File: src/rtl/pc_sequencer_pkg.sv
// pc_sequencer_pkg: shared defines for the fetch PC sequencer.
// Contents: RESET_PC_DEFAULT (boot fetch address) and the sequencer state encoding.
package pc_sequencer_pkg;
   localparam logic [31:0] RESET_PC_DEFAULT = 32'h0000_3000;
   typedef enum logic [1:0] {IDLE, REQ, HOLD} state_t;
endpackage

File: src/rtl/pc_sequencer_if.sv
// pc_sequencer_if: instruction-memory request bus between the PC sequencer and imem.
// Signals: imem_req (request), imem_addr (fetch address), imem_ready (memory accept).
// A transfer happens on a rising clk edge where imem_req and imem_ready are both 1.
// Modports: master = sequencer side, slave = memory side.
interface pc_sequencer_if;
   logic        imem_req;
   logic [31:0] imem_addr;
   logic        imem_ready;
   modport master (output imem_req, output imem_addr, input imem_ready);
   modport slave  (input imem_req, input imem_addr, output imem_ready);
endinterface

File: src/rtl/pc_sequencer_redirect_buf.sv
// redirect_buf: one-entry pending redirect buffer for flushes that arrive while a request waits.
// Ports: clk, rst (async active-high), set/target_in (capture, latest wins),
//        clr (drop entry), valid/target (current entry).
module redirect_buf (
   input  logic        clk,
   input  logic        rst,
   input  logic        set,
   input  logic        clr,
   input  logic [31:0] target_in,
   output logic        valid,
   output logic [31:0] target
);
   always_ff @(posedge clk or posedge rst) begin
      if (rst) begin
         valid  <= 1'b0;
         target <= '0;
      end else if (set) begin
         valid  <= 1'b1;
         target <= target_in;
      end else if (clr) begin
         valid  <= 1'b0;
      end
   end
endmodule

File: src/rtl/pc_sequencer.sv
// pc_sequencer: fetch-stage PC register and instruction-memory request sequencer.
// Ports: clk, rst (async active-high), stall (hold fetch), flush/flush_pc (redirect pulse),
//        npc_in (next PC computed from pc), pc (current fetch PC), imem (request bus, master),
//        if_valid/if_pc (IF/ID fetch register), addr_misalign (sticky misaligned-fetch flag).
// Option: define PC_SEQ_ALIGN_CHECK_EN to flag misaligned fetches and force imem_addr[1:0]=00.
module pc_sequencer
   import pc_sequencer_pkg::*;
#(
   parameter logic [31:0] RESET_PC = RESET_PC_DEFAULT
) (
   input  logic                  clk,
   input  logic                  rst,
   input  logic                  stall,
   input  logic                  flush,
   input  logic [31:0]           flush_pc,
   input  logic [31:0]           npc_in,
   output logic [31:0]           pc,
   pc_sequencer_if.master        imem,
   output logic                  if_valid,
   output logic [31:0]           if_pc,
   output logic                  addr_misalign
);
   state_t      state, state_d;
   logic [31:0] pc_d, if_pc_d, pend_pc;
   logic        if_valid_d, pend_valid, buf_set, buf_clr, xfer;

   assign xfer          = (state == REQ) && imem.imem_ready;
   assign imem.imem_req = (state == REQ);

   redirect_buf u_buf (
      .clk       (clk),
      .rst       (rst),
      .set       (buf_set),
      .clr       (buf_clr),
      .target_in (flush_pc),
      .valid     (pend_valid),
      .target    (pend_pc)
   );

   always_comb begin
      state_d    = state;
      pc_d       = pc;
      if_valid_d = if_valid;
      if_pc_d    = if_pc;
      buf_set    = 1'b0;
      buf_clr    = 1'b0;
      case (state)
         IDLE: begin
            state_d = REQ;
            if (flush) begin
               pc_d       = flush_pc;
               if_valid_d = 1'b0;
            end
         end
         REQ: begin
            if_valid_d = 1'b0;
            if (xfer) begin
               buf_clr = 1'b1;
               // a redirect (same-cycle or pending) turns this fetch into a discard
               if (flush)
                  pc_d = flush_pc;
               else if (pend_valid)
                  pc_d = pend_pc;
               else begin
                  if_valid_d = 1'b1;
                  if_pc_d    = pc;
                  if (stall)
                     state_d = HOLD;
                  else
                     pc_d = npc_in;
               end
            end else if (flush) begin
               // the outstanding request keeps its address; remember where to go afterwards
               buf_set = 1'b1;
            end
         end
         HOLD: begin
            if (flush) begin
               pc_d       = flush_pc;
               if_valid_d = 1'b0;
               state_d    = REQ;
            end else if (!stall) begin
               pc_d       = npc_in;
               if_valid_d = 1'b0;
               state_d    = REQ;
            end
         end
         default: state_d = IDLE;
      endcase
   end

   always_ff @(posedge clk or posedge rst) begin
      if (rst) begin
         state    <= IDLE;
         pc       <= RESET_PC;
         if_valid <= 1'b0;
         if_pc    <= '0;
      end else begin
         state    <= state_d;
         pc       <= pc_d;
         if_valid <= if_valid_d;
         if_pc    <= if_pc_d;
      end
   end

`ifdef PC_SEQ_ALIGN_CHECK_EN
   assign imem.imem_addr = {pc[31:2], 2'b00};
   always_ff @(posedge clk or posedge rst) begin
      if (rst)
         addr_misalign <= 1'b0;
      else if (xfer && (pc[1:0] != 2'b00))
         addr_misalign <= 1'b1;
   end
`else
   assign imem.imem_addr = pc;
   assign addr_misalign  = 1'b0;
`endif
endmodule

File: src/flat_wrapper.sv
// flat-port wrapper written by rule: the top's interface ports become plain ports
module pc_sequencer_flat import pc_sequencer_pkg::*;
#(
   parameter logic [31:0] RESET_PC = RESET_PC_DEFAULT
)
  (clk, rst, stall, flush, flush_pc, npc_in, pc, if_valid, if_pc, addr_misalign, imem_imem_req, imem_imem_addr, imem_imem_ready);
  pc_sequencer_if imem_i ();
  input  logic clk;
  input  logic rst;
  input  logic stall;
  input  logic flush;
  input  logic [31:0] flush_pc;
  input  logic [31:0] npc_in;
  output logic [31:0] pc;
  output logic if_valid;
  output logic [31:0] if_pc;
  output logic addr_misalign;
  output wire logic [$bits(imem_i.imem_req)-1:0] imem_imem_req;
  output wire logic [$bits(imem_i.imem_addr)-1:0] imem_imem_addr;
  input wire logic [$bits(imem_i.imem_ready)-1:0] imem_imem_ready;
  assign imem_imem_req = imem_i.imem_req;
  assign imem_imem_addr = imem_i.imem_addr;
  assign imem_i.imem_ready = imem_imem_ready;
  pc_sequencer #(.RESET_PC(RESET_PC)) u_core (.clk(clk), .rst(rst), .stall(stall), .flush(flush), .flush_pc(flush_pc), .npc_in(npc_in), .pc(pc), .imem(imem_i), .if_valid(if_valid), .if_pc(if_pc), .addr_misalign(addr_misalign));
endmodule
File: config.mk
export PLATFORM = ihp-sg13g2
export DESIGN_NAME = pc_sequencer_flat
export DESIGN_NICKNAME = d
export VERILOG_FILES = /design/src/rtl/pc_sequencer_pkg.sv /design/src/rtl/pc_sequencer_if.sv /design/src/rtl/pc_sequencer_redirect_buf.sv /design/src/rtl/pc_sequencer.sv /design/src/flat_wrapper.sv
export SDC_FILE = /design/constraint.sdc
export NUM_CORES = 1
export LEC_CHECK = 0
export ABC_CLOCK_PERIOD_IN_PS = 3100
export BUFFER_PORTS_ARGS = -buffer_cell sg13g2_buf_2
export CORE_MARGIN = 20
export CORE_UTILIZATION = 53
export DETAILED_ROUTE_END_ITERATION = 6
export PLACE_DENSITY = 0.82
export SYNTH_ARGS = -nofsm -noshare
export SYNTH_HDL_FRONTEND = slang
export SYNTH_SLANG_ARGS = --single-unit
File: constraint.sdc
create_clock -name clk -period 3.1 [get_ports clk]
set_input_delay 0.62 -clock clk [delete_from_list [all_inputs] [get_ports clk]]
set_output_delay 0.62 -clock clk [all_outputs]
set_load 0.05 [all_outputs]
==> metrics.cfg, run 1 <==
[logic_synthesis]
syn_inst = 426
yosysWarnings = 1
synth_top_area_cell = dfrbpq_1
synth_nets = 495
ys_ff_latch = 100
syn-mean-instance-area_um2 = 21.8
synth_area_leaders = dfrbpq_1, mux2_1, nor2_1
synth_top_cell_area_share_pct = 52.8
syn_area_mm2 = 0.00928
yosysSeqAreaShare_pct = 52.8
synth.distinct_cells = 24

[cts]
cts_sinks = 100
numCtsBuffers = 17
htreeDepth = 4
cts_resized = 0
cts_tree = built
clk_latency_ns = 0.33
cts_hold_buf = 0
clockBufferDepth = 2
root_buffer = buf_4
cts_setup_buffers = 0
clkTransAtPathRegs_ns = 0.04

[placement]
gp_congestion = 0.593
dp_hpwl_um = 15500
port_buffers = 166
dpl_worst_slack_ns = 1.15
dpl-instance-area_mm2 = 0.0102

[final_layout]
final_common_cell = buf_2
antenna_cells = 0
layout.nets = 662
final_cell_mix = buf_2, dfrbpq_1, mux2_1
drive_gt1_share_pct = 36.3
areaGrowthSynthToFinish_pct = 15.3
finalInstanceArea_mm2 = 0.0107

[sta]
relSlewSlack_pct = 88.8
hold_violations = 0
max_slew.worst_pin.slew_ns = 0.280
setup_tns_ns = 0
rsz0062_at_grt = false
drv_fanout = 1
slew_viol_final = 0
layout_min_cycle_time_ns = 1.60
whs_ns = 0.296
timing.fmax_mhz = 624
finalClockSkew_ns = 0.00383
min_period_over_period_pct = 51.7
fin_ws_ns = 1.50
setup-violations-final = 0

[drt]
ant_nets = 0
vias = 3678
wl_per_cell_um = 31.6
wl_um = 19100
drt_iter0_markers = 193
drc = 0
dr.pass1.iters = 4
viasPerCell = 6.10

[power_and_ir_drop]
ir_drop_mv = 4.90
pwr-share-comb_pct = 32.0
power.total_mw = 4.61
p_per_area_mw_per_mm2 = 431
seq_power_share_pct = 52.5
total_switching_power_mw = 1.49
p_int_mw = 3.12
power_frac_clock_pct = 15.5
power_switching_share_pct = 32.2
power.leakage_nw = 469

[die]
top_level_ports = 168
core_area_mm2 = 0.0170
start_util_pct = 54.7
die_h_um = 172
dieWidth_um = 172
rows = 34
n_tap_cell = 0
die_area_mm2 = 0.0297

[critical_path]
slowest_delay_ns = 0.18
worstPathCellList = buf_1, nand2b_2, inv_4, buf_2
worstPathRequired_ns = 2.48
path_max_fanout = 8
cp-end-kind = output port
critPathBufInv = 3
cpMaxStageDelayCell = dfrbpq_1
cp_top_family = buffers and inverters
worstSetupPathType = flip-flop to output port
start_kind = flip-flop
cp.arrival_ns = 0.98

[global_routing]
antenna_found_initial = 0
grtUsageTotal_pct = 8.68
grt_pass1_wl_um = 28800
grt_pass1_vias = 4027
grt_max_degree = 17
grt_overflow = 0

[status]
status = finished, violations left
violations = fanout limit

[run]
maxCapViolations = 0

[min_path]
hold_path_class = flip-flop to flip-flop

registers in the layout, summed over array words and instances (netlist names):
signal                 flops
u_core.imem.imem_addr     32
u_core.u_buf.target       32
u_core.if_valid            1
u_core.if_pc              32
u_core.u_buf.valid         1
u_core.state               2
power groups by stage:
stage	clock (mW)	sequential, mW	combinational, mW
CTS	0.726	2.42	1.49
finish	0.715	2.42	1.48
global route	0.772	2.46	1.55
global placement	0	2.43	1.46
floorplan	0	2.87	0.677
detailed placement	0	2.44	1.49
per-stage QoR:
| step | std cells | utilization, % |
|---|---|---|
| 3_3_place_gp | 574 | 60.3 |
| 6_report | 603 | 63.0 |
| 2_1_floorplan | 426 | - |
| 3_5_place_dp | 574 | 60.3 |
| 5_1_grt | 603 | 63.0 |
| 4_1_cts | 603 | 63.0 |
routing by layer:
metal / GRT usage [%] / vias up / routed length (µm)
Metal1: - / 1898 / -
Metal2: 20.5 / 1693 / 9680
Metal3: 14.8 / 80 / 9100
Metal4: 0 / 7 / 277
Metal5: 0 / - / 22
worst paths after layout:
check                      cells past startpoint  slack, ns                       from                       to
setup reg to reg                               7       1.55            u_core.state[0]  u_core.u_buf.target[19]
hold / removal                                 1       0.30  u_core.imem.imem_addr[12]         u_core.if_pc[12]
setup / recovery                               4       1.50            u_core.state[0]            imem_imem_req
hold reg to reg                                1       0.30  u_core.imem.imem_addr[12]         u_core.if_pc[12]
min in group asynchronous                      2       0.63                        rst  u_core.u_buf.target[17]
max in group asynchronous                      5       1.73                        rst          u_core.if_pc[1]
kinds of logic after synthesis:
family	Yosys count	share of synthesized area, %
AO/OA/AOI/OAI	44	6.28
other	1	0.0782
flip-flops	100	52.8
multiplexers	92	18.0
buffers and inverters	72	10.2
AND/OR/NAND/NOR	117	12.7
final cells by class:
type | count | area, µm²
Tie cell | 1 | 7.26
Sequential cell | 100 | 4900
Fill cell | 821 | 6270
Timing Repair Buffer | 215 | 1870
Clock buffer | 17 | 392
Inverter | 5 | 32.7
Multi-Input combinational cell | 253 | 3430
Clock inverter | 12 | 65.3
cells in the mapped netlist (all sizes together):
cell and n:
dfrbpq 100, mux2 92, nor2 70, buf 67, a221oi 32, nor3 31
a21oi 8, inv 5, nand2b 5, nand2 4, nand3b 3, a21o 2
or3 2, a22oi 1, and2 1, nor2b 1, o21ai 1, tielo 1
Note: power is estimated with default switching activity, not from simulation.
==> run 2: changes to the inputs <==
--- a/config.mk
+++ b/config.mk
@@ -5,12 +5,12 @@
 export SDC_FILE = /design/constraint.sdc
 export NUM_CORES = 1
 export LEC_CHECK = 0
-export ABC_CLOCK_PERIOD_IN_PS = 3100
+export ABC_CLOCK_PERIOD_IN_PS = 1350
 export BUFFER_PORTS_ARGS = -buffer_cell sg13g2_buf_2
 export CORE_MARGIN = 20
-export CORE_UTILIZATION = 53
+export CORE_UTILIZATION = 48
 export DETAILED_ROUTE_END_ITERATION = 6
-export PLACE_DENSITY = 0.82
+export PLACE_DENSITY = 0.79
 export SYNTH_ARGS = -nofsm -noshare
 export SYNTH_HDL_FRONTEND = slang
 export SYNTH_SLANG_ARGS = --single-unit
==> constraint.sdc (replaced) <==
create_clock -name clk -period 1.35 [get_ports clk]
set_input_delay 0.27 -clock clk [delete_from_list [all_inputs] [get_ports clk]]
set_output_delay 0.27 -clock clk [all_outputs]
set_load 0.05 [all_outputs]
==> run 2 against run 1 <==
Net effect:
- the flow still finishes with violations (fanout limit)
- routed wire length rose by 7.2%
- core utilization shrank 2.9 points
- worst setup slack worse by 1.4 ns
- clock skew barely moved
- flip-flop and latch count unchanged
- total power rose to 2.5 times the previous value
- largest power group unchanged
- cell count rose by 3.8%
- critical path depth grew 2
- via count up 3.9%
- critical path type is now flip-flop to flip-flop
- sequential share of layout area shrank 2.7 points
- highest routed layer is now Metal4
==> metrics.cfg, run 2 (synthesis gave the netlist of run 1 again) <==
[status]
status = finished, violations left
violations = fanout limit

[critical_path]
start_kind = flip-flop
path_max_fanout = 8
worst-r2r-setup-slack_ns = 0.06
cp.arrival_ns = 1.45
worstPathRequired_ns = 1.51
reg2reg_depth = 6
r2r-start = u_core.state[1]
startpoint = u_core.state[1]
worstSetupPathType = flip-flop to flip-flop
r2r-end = u_core.imem.imem_addr[27]
cp-end-kind = flip-flop

[die]
n_tap_cell = 0
rows = 36
top_level_ports = 168
die_h_um = 179
core_area_mm2 = 0.0189
die_area_mm2 = 0.0320
start_util_pct = 49.1
dieWidth_um = 179

[sta]
drv_fanout = 1
layout_min_cycle_time_ns = 1.29
setup-violations-final = 0
timing.fmax_mhz = 774
max_slew.worst_pin.slew_ns = 0.259
rsz0062_at_grt = false
slew_viol_final = 0
finalClockSkew_ns = 0.00410
min_period_over_period_pct = 95.7
relSlewSlack_pct = 89.7
setup_tns_ns = 0
hold_violations = 0

[cts]
root_buffer = buf_8
clkTransAtPathRegs_ns = 0.03
numCtsBuffers = 17
cts_setup_buffers = 0
cts_tree = built
clk_latency_ns = 0.29
htreeDepth = 4
cts_sinks = 100
cts_hold_buf = 0
clockBufferDepth = 2

[global_routing]
grt_max_degree = 17
grtUsageTotal_pct = 8.56
antenna_found_initial = 0
grt_overflow = 0
grt_pass1_wl_um = 30500
grt_pass1_vias = 4261

[final_layout]
antenna_cells = 0
final_cell_mix = buf_2, dfrbpq_1, mux2_1
layout.nets = 685
finalInstanceArea_mm2 = 0.0113
final_common_cell = buf_2
areaGrowthSynthToFinish_pct = 22.4
drive_gt1_share_pct = 38.5

[drt]
viasPerCell = 6.11
ant_nets = 0
vias = 3823
dr.pass1.iters = 5
wl_um = 20400
wl_per_cell_um = 32.7
drc = 0
drt_iter0_markers = 209

[min_path]
worstHoldStart = flush_pc[22]
min_path_cells = 2
hold_path_class = input pin to flip-flop
hold_end = u_core.u_buf.target[22]

[placement]
gp_congestion = 0.566
dp_hpwl_um = 16400
dpl-instance-area_mm2 = 0.0105
port_buffers = 166

[run]
maxCapViolations = 0

[power_and_ir_drop]
ir_drop_mv = 6.22
power.leakage_nw = 563
p_per_area_mw_per_mm2 = 1030
power.total_mw = 11.7

## run 2: cell types whose count changed in the layout (fill, tap and decap cells not counted), sizes merged
cell,change
buf,+23
## run 2: final cells by class
cell class | count | area, µm²
fill | 933 | 7530
sequential | 100 | 4900
multi-input combinational | 253 | 3430
timing repair buffer | 238 | 2160
clock buffer | 17 | 749
clock inverter | 12 | 65.3
inverter | 5 | 38.1
tie | 1 | 7.26
## run 2: repair_timing
action                                  CTS  global route
gates resized for setup                   0             2
endpoints found under the hold margin     0             0
endpoints found under the setup margin    0             8
## run 2: metal layers
layer	wire [µm]	part of all wire (%)	GRT usage, %
Metal3	9670	47	14.2
Metal5	0	0	0
Metal4	437	2.1	0.343
Metal2	10300	51	20.5
## run 2: how the worst max path moves through the flow
stage,endpoint,cells past startpoint
final,u_core.imem.imem_addr[27],6
after detailed placement,u_core.imem.imem_addr[19],5
after CTS,u_core.imem.imem_addr[19],6
after global placement,u_core.imem.imem_addr[27],6
after global routing,u_core.imem.imem_addr[27],6
after floorplan,u_core.imem.imem_addr[10],5
## run 2: worst max-delay path, stage by stage, from the launching register on
cell      delay, ns
dfrbpq_1       0.23
nand2b_2       0.18
inv_4          0.05
and2_1         0.22
buf_1          0.21
a221oi_1       0.15
nor3_2         0.12
## run 2: stage by stage
| step | cells | setup WS [ns] | hold slack (ns) | util (%) |
|---|---|---|---|---|
| after floorplan | 426 | 0.279 | 0.261 | - |
| after global placement | 597 | 0.117 | 0.275 | 55.8 |
| after detailed placement | 597 | 0.0483 | 0.281 | 55.8 |
| after CTS | 626 | 0.0589 | 0.156 | 60.1 |
| after global routing | 626 | 0.00358 | 0.153 | 60.1 |
| final | 626 | 0.0586 | 0.179 | 60.1 |
## run 2: report_power, final
part / switching (mW) / internal [mW]
registers: 0.418 / 5.14
clock network: 0.896 / 1.80
logic: 2.30 / 1.17
total: 3.61 / 8.11
==> run 3: changes to the inputs <==
--- a/config.mk
+++ b/config.mk
@@ -5,10 +5,11 @@
 export SDC_FILE = /design/constraint.sdc
 export NUM_CORES = 1
 export LEC_CHECK = 0
+export ABC_AREA = 1
 export ABC_CLOCK_PERIOD_IN_PS = 1350
 export BUFFER_PORTS_ARGS = -buffer_cell sg13g2_buf_2
 export CORE_MARGIN = 20
-export CORE_UTILIZATION = 48
+export CORE_UTILIZATION = 49
 export DETAILED_ROUTE_END_ITERATION = 6
 export PLACE_DENSITY = 0.79
 export SYNTH_ARGS = -nofsm -noshare
==> run 3 against run 2 <==
Net effect:
- the flow still finishes with violations (fanout limit)
- worst setup slack improved by 0.080 ns
- via count rose by 24%
- worst hold slack got worse by 0.012 ns
- critical path depth rose by 1
- total power rose by 38%
- core utilization rose by 0.59 points
- global-route usage rose by 0.23 points
- sequential share of layout area fell by 2.7 points
- cell count rose by 42%
- die area rose by 4.6%
- flip-flop and latch count did not move
- routed wire length rose by 7.3%
- critical endpoint is now u_core.imem.imem_addr[15]
- largest cell class unchanged
- highest routed layer unchanged
==> metrics.cfg, run 3 <==
[status]
status = finished, violations left
violations = fanout limit

[logic_synthesis]
yosysSeqAreaShare_pct = 48.9
ys_ff_latch = 100
ys.flop_type = dfrbpq_1
syn_area_mm2 = 0.0100
synth_top_area_cell = dfrbpq_1
syn_inst = 689
yosysMostFrequentCell = nand2_1
netlist_top_cells_count = nand2_1, dfrbpq_1, nor2_1
yosysWarnings = 1
synth.distinct_cells = 25
synth_top_cell_area_share_pct = 48.9
syn-mean-instance-area_um2 = 14.6
synth_nets = 758
synth_area_leaders = dfrbpq_1, nand2_1, nor2_1

[placement]
gp_congestion = 0.577
dp_cells = 863
dp_hpwl_um = 17600
port_buffers = 166
dpl-instance-area_mm2 = 0.0113
dpl_worst_slack_ns = 0.0615

[drt]
drc = 0
dr.pass1.iters = 4
drt_iter0_markers = 168
ant_nets = 0
vias = 4736
wl_per_cell_um = 24.6
viasPerCell = 5.31
wl_metal2_um = 11700
wl_um = 21900
wl_metal3_um = 10000
wl_metal4_um = 239

[sta]
finalClockSkew_ns = 0.0103
setup-violations-final = 0
timing.fmax_mhz = 825
layout_min_cycle_time_ns = 1.21
setup_tns_ns = 0
relSlewSlack_pct = 90.8
fin_ws_ns = 0.139
slew_viol_final = 0
whs_ns = 0.167
min_period_over_period_pct = 89.7
drv_fanout = 1
hold_violations = 0
max_slew.worst_pin.slew_ns = 0.232
rsz0062_at_grt = false

[power_and_ir_drop]
p_per_area_mw_per_mm2 = 1340
power.total_mw = 16.2
ir_drop_mv = 20.4
power.leakage_nw = 567

[cts]
cts_hold_buf = 0
cts_setup_buffers = 0
clk_latency_ns = 0.30
htreeDepth = 4
cts_sinks = 100
clkTransAtPathRegs_ns = 0.03
numCtsBuffers = 17
cts_resized = 0
clockBufferDepth = 2
cts_tree = built
root_buffer = buf_8

[critical_path]
critPathBufInv = 2
worstPathCellList = xnor2_1, o21ai_1, nand2_2, buf_1, buf_2, nor2_1, a21oi_1
path_max_fanout = 8
worstPathRequired_ns = 1.53
slowest_delay_ns = 0.23
worstSetupPathType = flip-flop to flip-flop
cp.arrival_ns = 1.39
cp_top_family = buffers and inverters
cpMaxStageDelayCell = dfrbpq_1
start_kind = flip-flop
cp-end-kind = flip-flop

[die]
core_area_mm2 = 0.0199
die_h_um = 183
rows = 37
top_level_ports = 168
n_tap_cell = 0
die_area_mm2 = 0.0335
dieWidth_um = 183
start_util_pct = 50.3

[final_layout]
antenna_cells = 0
finalInstanceArea_mm2 = 0.0121
stdcell_count = 892
final_cell_mix = nand2_1, buf_2, dfrbpq_1
final_util_pct = 60.7
layout.nets = 951
final_common_cell = nand2_1
drive_gt1_share_pct = 24.9
areaGrowthSynthToFinish_pct = 20.7

[run]
maxCapViolations = 0

[global_routing]
grt_pass1_wl_um = 33700
grtUsageTotal_pct = 8.79
grt_max_degree = 17
grt_overflow = 0
antenna_found_initial = 0
grt_pass1_vias = 4970

[min_path]
hold_path_class = input pin to flip-flop

==> run 3: cell count changes after synthesis, moves of 25 or more <==
cell | before | now
nand2_1 | 4 | 205
mux2_1 | 92 | 23
o21ai_1 | 1 | 69
inv_1 | 4 | 68
a221oi_1 | 32 | 0
nor3_2 | 31 | 0
nor2_1 | 70 | 95
==> run 3: final timing paths <==
path / startpoint / endpoint / slack [ns] / cells past startpoint
max: u_core.state[0] / u_core.imem.imem_addr[15] / 0.14 / 7
min: flush_pc[15] / u_core.u_buf.target[15] / 0.17 / 3
max reg2reg: u_core.state[0] / u_core.imem.imem_addr[15] / 0.14 / 7
min reg2reg: u_core.u_buf.target[30] / u_core.u_buf.target[30] / 0.29 / 2
max in group asynchronous: rst / u_core.u_buf.target[23] / 0.71 / 4
min in group asynchronous: rst / u_core.u_buf.target[16] / 0.31 / 3
==> run 3: layer usage <==
| layer | vias to the layer above | GRT usage (%) | part of all wire [%] |
|---|---|---|---|
| Metal1 | 2563 | - | - |
| Metal2 | 2114 | 21.9 | 53 |
| Metal3 | 59 | 14.2 | 46 |
| Metal4 | 0 | 0 | 1.1 |
| Metal5 | - | 0 | 0 |
==> run 3: worst min-delay path: stages <==
cell and delay, ns:
buf_2 0.06, inv_1 0.04, o21ai_1 0.06
==> run 3: cells by family (layout without fill, tap and decap cells) <==
group | count (synthesis) | after routing | share of synthesized area, %
xor gates and xnor gates | 2 | 2 | 0.290
DFF | 100 | 100 | 48.9
muxes | 29 | 29 | 5.36
buffers and inverters | 144 | 347 | 13.3
AOI/OAI and AO/OA | 101 | 101 | 9.17
and+or+nand+nor | 312 | 312 | 22.9
other | 1 | 1 | 0.0724
==> run 3: area by class of cell <==
cell class / count / area (µm²)
sequential: 100 / 4900
multi-input combinational: 444 / 3790
timing repair buffer: 245 / 2180
fill: 1084 / 7830
tie: 1 / 7.26
clock inverter: 12 / 65.3
clock buffer: 17 / 749
inverter: 73 / 423
==> run 3: report_power, final <==
part / internal (mW) / total, mW / switching (mW)
registers: 6.13 / 6.85 / 0.727
clock network: 1.80 / 2.70 / 0.897
logic: 2.06 / 6.64 / 4.59
